**config.mk**
```make
export PLATFORM = asap7
export DESIGN_NAME = calc_seq_engine
export DESIGN_NICKNAME = d
export VERILOG_FILES = /design/src/rtl/calc_seq_engine.sv
export SDC_FILE = /design/constraint.sdc
export NUM_CORES = 1
export LEC_CHECK = 0
export ABC_AREA = 1
export BUFFER_PORTS_ARGS = -buffer_cell BUFx3_ASAP7_75t_R
export CAP_MARGIN = 30
export CORE_MARGIN = 0.75
export CORE_UTILIZATION = 57
export CORNER = WC
export DETAILED_ROUTE_END_ITERATION = 12
export GPL_ROUTABILITY_DRIVEN = 0
export GPL_TIMING_DRIVEN = 0
export PLACE_DENSITY = 0.77
export SLEW_MARGIN = 20
export SYNTH_ARGS = -nofsm -noshare
export SYNTH_HDL_FRONTEND = slang
export SYNTH_SLANG_ARGS = --single-unit
export TNS_END_PERCENT = 1
```
**constraint.sdc**
```tcl
# times in ps, capacitances in fF
create_clock -name clk -period 1130 [get_ports clk]
set_clock_uncertainty 20 [all_clocks]
set_input_delay 282.5 -clock clk [delete_from_list [all_inputs] [get_ports clk]]
set_output_delay 282.5 -clock clk [all_outputs]
set_load 1 [all_outputs]
```
**src/rtl/calc_seq_engine.sv**
```systemverilog
// calc_seq_engine
//   Sequential calculator engine between board buttons/switches and the display.
//   The user steps through operand A, operand B and opcode entry. The selected
//   operation is then computed, and the answer is shown.
//   Each button passes through a synchroniser, a debouncer and an edge detector,
//   which turns it into a single-cycle pulse.
//   Multiply uses shift-add and divide/modulo use restoring division, each
//   taking WIDTH cycles. All other operations finish in one cycle.
// Ports
//   clk, rst_n          clock, synchronous active-low reset
//   btn_prev, btn_next  raw asynchronous push buttons
//   sw, op_sel          operand switches and opcode entry
//   num_a, num_b        latched operands
//   op_code             latched opcode
//   stage               0 ENTER_A, 1 ENTER_B, 2 ENTER_OP, 3 COMPUTE, 4 SHOW
//   result              2*WIDTH-bit answer, updated only on completion
//   is_negative         SUB gave a negative value (result holds magnitude)
//   div_by_zero         DIV/MOD attempted with num_b == 0
//   busy, done          busy in COMPUTE; done pulses once on COMPUTE->SHOW
module calc_seq_engine #(
    parameter int unsigned WIDTH           = 16,
    parameter int unsigned DEBOUNCE_CYCLES = 4
) (
    input  logic                 clk,
    input  logic                 rst_n,
    input  logic                 btn_prev,
    input  logic                 btn_next,
    input  logic [WIDTH-1:0]     sw,
    input  logic [2:0]           op_sel,
    output logic [WIDTH-1:0]     num_a,
    output logic [WIDTH-1:0]     num_b,
    output logic [2:0]           op_code,
    output logic [2:0]           stage,
    output logic [2*WIDTH-1:0]   result,
    output logic                 is_negative,
    output logic                 div_by_zero,
    output logic                 busy,
    output logic                 done
);
    localparam int unsigned CntW  = (DEBOUNCE_CYCLES > 1) ? $clog2(DEBOUNCE_CYCLES) : 1;
    localparam int unsigned IterW = $clog2(WIDTH);
    localparam logic [CntW-1:0]  CntMax   = CntW'(DEBOUNCE_CYCLES - 1);
    localparam logic [IterW-1:0] IterLast = IterW'(WIDTH - 1);

    localparam logic [2:0] OpAdd = 3'd0;
    localparam logic [2:0] OpSub = 3'd1;
    localparam logic [2:0] OpMul = 3'd2;
    localparam logic [2:0] OpDiv = 3'd3;
    localparam logic [2:0] OpMod = 3'd4;
    localparam logic [2:0] OpAnd = 3'd5;
    localparam logic [2:0] OpOr  = 3'd6;
    localparam logic [2:0] OpXor = 3'd7;

    typedef enum logic [2:0] {
        StEnterA  = 3'd0,
        StEnterB  = 3'd1,
        StEnterOp = 3'd2,
        StCompute = 3'd3,
        StShow    = 3'd4
    } stage_e;

    // ---------------- button conditioning (bit 0 = prev, bit 1 = next) ----------------
    logic [1:0]           raw;
    logic [1:0]           sync1_q, sync2_q;
    logic [1:0]           level_q, level_d, level_dly_q;
    logic [1:0][CntW-1:0] cnt_q, cnt_d;
    logic [1:0]           pulse;
    logic                 prev_p, next_p;

    assign raw = {btn_next, btn_prev};

    always_comb begin
        level_d = level_q;
        cnt_d   = cnt_q;
        for (int i = 0; i < 2; i++) begin
            if (sync2_q[i] == level_q[i]) begin
                cnt_d[i] = '0;
            end else if (cnt_q[i] == CntMax) begin
                level_d[i] = sync2_q[i];
                cnt_d[i]   = '0;
            end else begin
                cnt_d[i] = cnt_q[i] + 1'b1;
            end
        end
    end

    assign pulse  = level_q & ~level_dly_q;
    // Simultaneous prev+next cancel each other.
    assign prev_p = pulse[0] & ~pulse[1];
    assign next_p = pulse[1] & ~pulse[0];

    // ---------------- stage sequencer and datapath ----------------
    stage_e               stage_q, stage_d;
    logic [WIDTH-1:0]     num_a_q, num_a_d, num_b_q, num_b_d;
    logic [2:0]           op_code_q, op_code_d;
    logic [2*WIDTH-1:0]   result_q, result_d;
    logic                 neg_q, neg_d, dbz_q, dbz_d, done_q, done_d;
    logic [IterW-1:0]     iter_q, iter_d;
    // acc: MUL partial product / DIV remainder; mcand: shifted multiplicand;
    // quo: MUL multiplier bits / DIV dividend-in, quotient-out shift register.
    logic [2*WIDTH-1:0]   acc_q, acc_d, mcand_q, mcand_d;
    logic [WIDTH-1:0]     quo_q, quo_d;

    logic [2*WIDTH-1:0]   acc_sum;
    logic [WIDTH:0]       rem_sh, rem_trial, rem_n;
    logic                 rem_ge;
    logic [WIDTH-1:0]     quo_n;
    logic                 fin;
    logic [2*WIDTH-1:0]   fin_val;

    always_comb begin
        acc_sum   = acc_q + (quo_q[0] ? mcand_q : '0);
        rem_sh    = {acc_q[WIDTH-1:0], quo_q[WIDTH-1]};
        rem_trial = rem_sh - {1'b0, num_b_q};
        rem_ge    = (rem_sh >= {1'b0, num_b_q});
        rem_n     = rem_ge ? rem_trial : rem_sh;
        quo_n     = {quo_q[WIDTH-2:0], rem_ge};
    end

    always_comb begin
        stage_d   = stage_q;
        num_a_d   = num_a_q;
        num_b_d   = num_b_q;
        op_code_d = op_code_q;
        result_d  = result_q;
        neg_d     = neg_q;
        dbz_d     = dbz_q;
        done_d    = 1'b0;
        iter_d    = iter_q;
        acc_d     = acc_q;
        mcand_d   = mcand_q;
        quo_d     = quo_q;
        fin       = 1'b0;
        fin_val   = '0;

        unique case (stage_q)
            StEnterA: begin
                if (next_p) begin
                    num_a_d = sw;
                    stage_d = StEnterB;
                end
            end
            StEnterB: begin
                if (next_p) begin
                    num_b_d = sw;
                    stage_d = StEnterOp;
                end else if (prev_p) begin
                    stage_d = StEnterA;
                end
            end
            StEnterOp: begin
                if (next_p) begin
                    op_code_d = op_sel;
                    stage_d   = StCompute;
                    neg_d     = 1'b0;
                    dbz_d     = 1'b0;
                    iter_d    = '0;
                    acc_d     = '0;
                    mcand_d   = {{WIDTH{1'b0}}, num_a_q};
                    quo_d     = (op_sel == OpMul) ? num_b_q : num_a_q;
                end else if (prev_p) begin
                    stage_d = StEnterB;
                end
            end
            StCompute: begin
                iter_d = iter_q + 1'b1;
                unique case (op_code_q)
                    OpAdd: begin
                        fin     = 1'b1;
                        fin_val = {{WIDTH{1'b0}}, num_a_q} + {{WIDTH{1'b0}}, num_b_q};
                    end
                    OpSub: begin
                        fin = 1'b1;
                        if (num_a_q >= num_b_q) begin
                            fin_val = {{WIDTH{1'b0}}, num_a_q - num_b_q};
                        end else begin
                            fin_val = {{WIDTH{1'b0}}, num_b_q - num_a_q};
                            neg_d   = 1'b1;
                        end
                    end
                    OpMul: begin
                        acc_d   = acc_sum;
                        mcand_d = mcand_q << 1;
                        quo_d   = quo_q >> 1;
                        fin     = (iter_q == IterLast);
                        fin_val = acc_sum;
                    end
                    OpDiv, OpMod: begin
                        if (num_b_q == '0) begin
                            fin     = 1'b1;
                            fin_val = '0;
                            dbz_d   = 1'b1;
                        end else begin
                            acc_d   = {{(WIDTH-1){1'b0}}, rem_n};
                            quo_d   = quo_n;
                            fin     = (iter_q == IterLast);
                            fin_val = (op_code_q == OpDiv) ? {{WIDTH{1'b0}}, quo_n}
                                                           : {{(WIDTH-1){1'b0}}, rem_n};
                        end
                    end
                    OpAnd: begin
                        fin     = 1'b1;
                        fin_val = {{WIDTH{1'b0}}, num_a_q & num_b_q};
                    end
                    OpOr: begin
                        fin     = 1'b1;
                        fin_val = {{WIDTH{1'b0}}, num_a_q | num_b_q};
                    end
                    OpXor: begin
                        fin     = 1'b1;
                        fin_val = {{WIDTH{1'b0}}, num_a_q ^ num_b_q};
                    end
                    default: ;
                endcase
                if (fin) begin
                    result_d = fin_val;
                    stage_d  = StShow;
                    done_d   = 1'b1;
                end
            end
            StShow: begin
                if (next_p) begin
                    stage_d = StEnterA;
                end else if (prev_p) begin
                    stage_d = StEnterOp;
                end
            end
            default: stage_d = StEnterA;
        endcase
    end

    always_ff @(posedge clk) begin
        if (!rst_n) begin
            sync1_q     <= '0;
            sync2_q     <= '0;
            level_q     <= '0;
            level_dly_q <= '0;
            cnt_q       <= '0;
            stage_q     <= StEnterA;
            num_a_q     <= '0;
            num_b_q     <= '0;
            op_code_q   <= '0;
            result_q    <= '0;
            neg_q       <= 1'b0;
            dbz_q       <= 1'b0;
            done_q      <= 1'b0;
            iter_q      <= '0;
            acc_q       <= '0;
            mcand_q     <= '0;
            quo_q       <= '0;
        end else begin
            sync1_q     <= raw;
            sync2_q     <= sync1_q;
            level_q     <= level_d;
            level_dly_q <= level_q;
            cnt_q       <= cnt_d;
            stage_q     <= stage_d;
            num_a_q     <= num_a_d;
            num_b_q     <= num_b_d;
            op_code_q   <= op_code_d;
            result_q    <= result_d;
            neg_q       <= neg_d;
            dbz_q       <= dbz_d;
            done_q      <= done_d;
            iter_q      <= iter_d;
            acc_q       <= acc_d;
            mcand_q     <= mcand_d;
            quo_q       <= quo_d;
        end
    end

    assign num_a       = num_a_q;
    assign num_b       = num_b_q;
    assign op_code     = op_code_q;
    assign stage       = stage_q;
    assign result      = result_q;
    assign is_negative = neg_q;
    assign div_by_zero = dbz_q;
    assign busy        = (stage_q == StCompute);
    assign done        = done_q;

endmodule

```
==> impl_results.md, run 1 <==
- Post-CTS Resized: 0
- Clk sinks: 169
- WP data arrival: 568 ps
- CTS Hold Bufs: 0
- Worst path top cell family by delay: buffers and inverters
- Min-delay src: sync1_q[1]
- First-pass GRT wire length: 9360 um
- Req. time, crit path: 828 ps
- Initial drt markers: 371
- Status: completed
- Core Box Area: 416 sq um
- WP depth: 6
- Clk pwr share: 0.465
- Port bufs: 96
- Yosys reg bits: 169
- Setup crit end kind: output pin
- Crit path cell chain: INVx2, NAND2x1, NOR2x1, BUFx2, BUFx2, BUFx3
- Overall routing resource usage: 0.156
- Final setup TNS: 0 ps
- Fin cells: 2438
- Rows: 75
- Drt pass-1 iters: 4
- Crit Path Class: reg -> out
- R2r setup slk: 400 ps
- Fillcell total: 2288
- Vias in the first global route: 17400
- Cells after DPL: 2407
- Reg2reg end: result[26]
- Layout Nets: 2302
- Critical Path Slowest Stage Cell: DFFHQNx1
- Achievable frequency: 1150 MHz
- Min Tclk post-route: 870 ps
- Peak VDD IR: 611 uV
- RSZ-0062 raised after global routing: false
- Top cells by area, synth: DFFHQNx1 (20%), AOI21x1 (8.3%), OA21x2 (8.2%)
- Die area: 487 sq um
- CTS Buf Count: 17
- Final setup viols: 0
- Synth Cell Area: 241 sq um
- CP startpoint kind: register
- Clock Latency Late Sink: 137 ps
- Worst R2R Start: quo_q[0]
- Reg power frac: 0.492
- Syn avg cell area: 0.112 sq um
- Sw Ratio: 0.223
- Post-synth top area share: 0.204
- GR Overflow Total: 0
- Final setup margin: 260 ps
- FF-to-FF path depth: 15
- Pleak: 4350 nW
- DRT antenna net count: 0
- Internal: 0.000217 W
- Ys Warns: 1
- Root Buffer: BUFx4
- Worst-margin pin slew: 185 ps
- Die X: 22.1 um
- Max_slew headroom: 0.422
- Worst path buffer plus inverter count: 4
- Worst min path class: reg -> reg
- H-Tree Depth: 4
- Comb power frac: 0.043
- Crit Path Max Fanout: 10
- DRT Wirelength: 6250 um
- Crit path largest cell delay: 100 ps
- Avg Vias per Cell: 7.97
- Drt wl/cell: 2.56 um
- Cells after synthesis: 2161
- Most frequent cell after synthesis: INVx1
- Post-synth cell types: 53
- Sequential area share after synthesis: 0.204
- CTS tree: done
- Vias: 19400
- Ant diodes: 0
- Hold depth: 1
- P per Cell Area: 1100 nW/um^2
- Max capacitance violation total: 0
- Final Max Tran Viols: 0
- WHS Endpoint: sync2_q[1]
- Largest net degree at the start of global routing: 17
- Cell accounting for the most synthesized area: DFFHQNx1
- Syn Nets: 2187
- Initial core utilization: 0.580
- Clk slew on worst S/H paths: 27 ps
- DP Area: 254 sq um
- Asr flop ratio synth: 0
- Area grow syn2layout: 7.72%
- Pre-CTS setup slack: 409 ps
- Commonest cells in the netlist: INVx1 (271), NAND2x1 (216), NOR2x1 (204)
- Layout cell share with drive strength beyond 1: 0.345
- IO Pins: 97
- DPL Wire Length: 5170 um
- Fin. Hold Viols: 0
- Synth Flop Type: DFFHQNx1
- Detailed-route DRC error count: 0
- Final Cycle Share: 0.770
- Core Util, Final: 0.625
- Most used cell, CP: BUFx2
- Post-CTS setup buffers: 0
- Net Switching: 0.0000635 W
- Fin area: 260 sq um
- CTS Buffer Depth: 2
- Die Y: 22.1 um
[final cells by class]
class,instances,area (sq um),area share
Buffer,150,14.9,0.0574
Clock buffer,23,4.80,0.0185
Clock inverter,8,1.05,0.00404
Inverter,319,15.5,0.0596
Multi-Input combinational cell,1523,161,0.621
Sequential cell,169,49.3,0.190
Tap cell,150,4.37,0.0168
Timing Repair Buffer,96,8.40,0.0323
[sequential cells by signal (all words and copies together), names as in the netlist, 3 cells and up]
signal,cells
op_code,3
stage,3
num_a,16
quo_q,16
result,32
cnt_q,4
mcand_q,32
iter_q,4
acc_q,32
num_b,16
[stage by stage]
stage                     total power (W)  hold slack (ps)
after detailed placement         0.000157             53.3
after global routing             0.000290             53.9
after global placement           0.000157             52.1
after CTS                        0.000285             53.6
after floorplan                  0.000154             51.7
final                            0.000285             52.6
[worst register-to-register path: cells and delay by family, from the launching register on]
| family | cells | stage delay, ps |
|---|---|---|
| AO/OA/AOI/OAI | 4 | 145 |
| flip-flops | 1 | 133 |
| AND/OR/NAND/NOR | 6 | 194 |
| adder cells (fa/ha/maj) | 1 | 46 |
| XOR/XNOR | 1 | 61 |
| buffers and inverters | 3 | 104 |
[worst max path at each step]
stage / from / endpoint
6_report: stage[0] / busy
5_1_grt: stage[0] / busy
4_1_cts: stage[0] / busy
3_5_place_dp: quo_q[0] / acc_q[26]
3_3_place_gp: stage[0] / busy
2_1_floorplan: quo_q[0] / acc_q[26]
[power by group through the flow]
stage / Combinational (W) / Clock [W] / Sequential, W
floorplan: 0.00000868 / 0 / 0.000145
global placement: 0.0000120 / 0 / 0.000145
detailed placement: 0.0000121 / 0 / 0.000145
CTS: 0.0000121 / 0.000133 / 0.000140
global route: 0.0000125 / 0.000138 / 0.000140
finish: 0.0000122 / 0.000132 / 0.000140
[placed cells by master, fill, tap and decap left out, types with 8 or more instances in the layout]
master and n:
INVx1 271, NAND2x1 216, NOR2x1 204, OA21x2 193, AO21x1 175, AOI21x1 172
DFFHQNx1 169, OAI21x1 124, BUFx3 107, BUFx2 98, AND2x2 60, XOR2x2 56
OA211x2 54, AND3x1 50, OR3x1 38, NAND2x2 37, BUFx6f 27, NOR2x2 24
INVx2 20, BUFx10 18, AO221x1 15, INVx3 13, NAND3x1 13, INVx4 11
NOR3x1 10, AO22x1 10, BUFx12f 8, AND2x4 8, MAJx2 8, XNOR2x2 8
[layer usage]
layer / wire length (um) / global-route usage
M7: 0 / 0
M6: 4 / 0
M5: 159 / 0.0334
M4: 709 / 0.0306
M3: 3190 / 0.334
M2: 2190 / 0.356
[cells by family (layout without fill, tap and decap cells)]
| kind of cell | Yosys count | after routing | share of synthesized area |
|---|---|---|---|
| flops | 169 | 169 | 0.204 |
| simple gates | 681 | 681 | 0.275 |
| buf+inv | 469 | 596 | 0.126 |
| xor+xnor | 68 | 68 | 0.0455 |
| compound gates | 763 | 763 | 0.342 |
| fa+ha+maj | 11 | 11 | 0.00690 |
Note: power is estimated with default switching activity, not from simulation.
==> run 2, diff against run 1 <==
ABC_AREA = 0   (was 1)
clock period = 860 ps   (was 1130 ps; I/O delays follow)
==> run 2 against run 1 <==
  * The run now ends with negative setup slack unresolved
  * Core utilization shrank 0.054 points
  * Global-route usage grew 1.4 points
  * Via count grew 0.85%
  * First-iteration DRC count grew 53%
  * Synthesized area shrank 4.0%
  * Synthesized cell count shrank 8.8%
  * Clock-buffer cell count shrank 3
  * Non-clock buffer count grew 92
  * Critical endpoint is now acc_q[30]
  * Largest cell class unchanged
==> impl_results.md, run 2 <==
- Fraction of the mapped netlist area in simple logic gates: 0.219 (-0.0556)
- Most frequent cells in the layout: BUFx2 (205), DFFHQNx1 (168), INVx1 (149)
- Layout cell share with drive strength beyond 1: 0.504 (+0.159)
- Drt pass-1 iters: 4 (unchanged)
- Req. time, crit path: 969 ps (+142 ps)
- Status: complete, but fails checks
- Net Switching: 0.0000848 W (+34%)
- GR Overflow Total: 0 (unchanged)
- Post-synth cell types: 50 (-5.7%)
- Crit path largest cell delay: 107 ps (+7 ps)
- Synth Cell Area: 231 sq um (-4.0%)
- IO Pins: 97 (unchanged)
- Fillcell total: 2177 (-4.9%)
- Cells after synthesis: 1970 (-8.8%)
- Register area: 49.3 sq um (about the same)
- Initial drt markers: 569 (+53%)
- Die X: 21.6 um (-1.9%)
- Clk pwr share: 0.450 (-0.015)
- Area share of fa/ha/maj cells after synthesis: 0.0355 (+0.0286)
- Peak VDD IR: 1030 uV (+69%)
- Ys Warns: 1 (unchanged)
- Die Y: 21.6 um (-1.9%)
- Crit Path Class: reg -> reg
- DP Area: 245 sq um (-3.5%)
- Crit path cell chain: BUFx16f, BUFx12f, OR2x6, NOR2x2, FAx1, AO21x1, OA222x2, AOI211x1, OR3x2, AND3x1, OR2x2, AOI21x1, OR3x2, AND5x1, OR5x1, AO32x1, BUFx3
- H-Tree Depth: 4 (unchanged)
- Fin. Hold Viols: 0 (unchanged)
- Most used cell, CP: OR3x2
- DRT antenna net count: 0 (unchanged)
- Vias: 19600 (+0.85%)
- Compound-Gate Fraction of Synth Area: 0.315 (-0.0271)
- Final setup viols: 2 (+2)
- Top cells by area, synth: DFFHQNx1 (21%), XNOR2x2 (7.1%), OA211x2 (6.9%)
- Max capacitance violation total: 0 (unchanged)
- Worst path top cell family by delay: simple AND/OR/NAND/NOR gates
- Violated checks: negative setup slack
- Largest net degree at the start of global routing: 18 (+1)
- Rows: 74 (-1.3%)
- Ant diodes: 0 (unchanged)
- Final Cycle Share: 1.01
- Initial core utilization: 0.575 (-0.00508)
- Avg Vias per Cell: 8.69 (+9.1%)
- CTS Buf Count: 17 (unchanged)
- Final Max Tran Viols: 0 (unchanged)
- Worst min path class: reg -> reg
- Most common cell after layout, fill and taps aside: BUFx2
- Main combinational cell family by area after synthesis: compound AO/OA/AOI/OAI gates
- Asr flop ratio synth: 0 (unchanged)
- Critical Path Slowest Stage Cell: DFFHQNx2
- XOR/XNOR share of the synthesized area: 0.107 (+0.0618)
- Sequential area share after synthesis: 0.213 (+0.00852)
- CP startpoint kind: register
- Die area: 469 sq um (-3.7%)
- Detailed-route DRC error count: 0 (unchanged)
- Root Buffer: BUFx4
- Min Tclk post-route: 865 ps
- First-pass GRT wire length: 9610 um (+2.7%)
- P per Cell Area: 1440 nW/um^2 (+31%)
- Internal: 0.000272 W (+25%)
- Clk sinks: 169 (unchanged)
- Most frequent cell after synthesis: BUFx2
- Synth Flop Type: DFFHQNx1
- WP data arrival: 974 ps (+406 ps)
- Yosys reg bits: 169 (unchanged)
- RSZ-0062 raised after global routing: true
- Vias in the first global route: 17100 (-1.8%)
- DPL Wire Length: 5270 um (+2.0%)
- Setup crit end kind: register
- Syn Nets: 1996 (-8.7%)
- Core Util, Final: 0.624 (about the same)
- Achievable frequency: 1160 MHz
- Final setup TNS: -9.17 ps (-9.17 ps)
- Overall routing resource usage: 0.170 (+0.0142)
- R2r setup slk: -5 ps (-405 ps)
- Clk slew on worst S/H paths: 28 ps (about the same)
- Sw Ratio: 0.235 (+0.0121)
- Worst-margin pin slew: 165 ps (-20.5 ps)
- Comb power frac: 0.040 (-0.003)
- Cell accounting for the most synthesized area: DFFHQNx1
- Max_slew headroom: 0.486 (+0.0642)
- Final setup margin: -4.68 ps (-265 ps)
- Port bufs: 96 (unchanged)
- Drt wl/cell: 2.94 um (+15%)
- Pleak: 4220 nW (-3.1%)
- Crit Path Max Fanout: 5 (-5)
- Fin area: 251 sq um (-3.2%)
- Commonest cells in the netlist: BUFx2 (199), DFFHQNx1 (169), INVx1 (150)
- Multi-input gate area: 157 sq um (-2.8%)
- Area grow syn2layout: 8.58%
- CTS Buffer Depth: 2 (unchanged)
- CTS tree: done
- Syn avg cell area: 0.117 sq um (+5.3%)
- Core Box Area: 402 sq um (-3.2%)
- Clock Latency Late Sink: 139 ps (+2 ps)
- Layout Nets: 2120 (-7.9%)
- Reg power frac: 0.510 (+0.018)
- Post-synth top area share: 0.213 (+0.00852)
- DRT Wirelength: 6620 um (+5.9%)
- Worst path buffer plus inverter count: 3 (-1)
-- run 2: worst paths after layout --
| kind | from | depth (start not counted) | end |
|---|---|---|---|
| worst max-delay path | quo_q[0] | 17 | acc_q[30] |
| worst min-delay path | sync1_q[0] | 1 | sync2_q[0] |
| worst max register to register | quo_q[0] | 17 | acc_q[30] |
| worst min register to register | sync1_q[0] | 1 | sync2_q[0] |
-- run 2: power by group through the flow --
stage	logic [W]	registers [W]	clock network, W
after global placement	0.0000142	0.000191	0
after detailed placement	0.0000143	0.000191	0
after floorplan	0.00000954	0.000191	0
after global routing	0.0000147	0.000184	0.000169
final	0.0000145	0.000184	0.000162
after CTS	0.0000143	0.000184	0.000163
-- run 2: routing by layer --
metal  global-route usage  vias up  routed length [um]
M1                      -     7060                   -
M2                  0.370    10600                2130
M3                  0.365     1679                3340
M4                 0.0374      240                 863
M5                 0.0474        6                 269
M6                      0        2                   3
M7                0.00341        -                  15
-- run 2: cell type report --
type,count,share of cell area
multi-input cells,1404,0.624
plain buffers,229,0.0721
repair buffers,109,0.0377
well taps,148,0.0172
flip-flops and latches,169,0.196
clock buffers,20,0.0162
inverters,164,0.0296
clock inverters,10,0.00656
-- run 2: metrics by stage --
| step | instances | hold WS [ps] | worst slack [ps] | total power, W |
|---|---|---|---|---|
| floorplan | 1970 | 51.7 | -73.3 | 0.000200 |
| global placement | 2214 | 52.4 | -180 | 0.000205 |
| detailed placement | 2214 | 53.7 | -187 | 0.000205 |
| CTS | 2251 | 54.0 | -3.89 | 0.000361 |
| global route | 2253 | 54.9 | -23.1 | 0.000368 |
| finish | 2253 | 53.5 | -4.68 | 0.000361 |
-- run 2: logic make-up (layout without fill, tap and decap cells) --
kind of cell,count (synthesis),in the layout
flops,169,169
xor+xnor,154,154
compound gates,625,625
buf+inv,397,532
fa+ha+maj,61,61
simple gates,564,564
-- run 2: worst register-to-register path, stage by stage, from the launching register on --
cell	delay, ps
DFFHQNx2	107
BUFx16f	43
BUFx12f	27
OR2x6	43
NOR2x2	19
FAx1	52
AO21x1	55
OA222x2	61
AOI211x1	24
OR3x2	37
AND3x1	43
OR2x2	39
AOI21x1	27
OR3x2	70
AND5x1	40
OR5x1	74
AO32x1	53
BUFx3	28
-- run 2: repair_timing --
item                       in CTS  in global routing
setup buffers                  10                  3
hold buffers                    0                  0
setup endpoints to repair      27                 10
gates resized for setup         6                  1
pin swaps                      11                 11
gates cloned                    1                  0
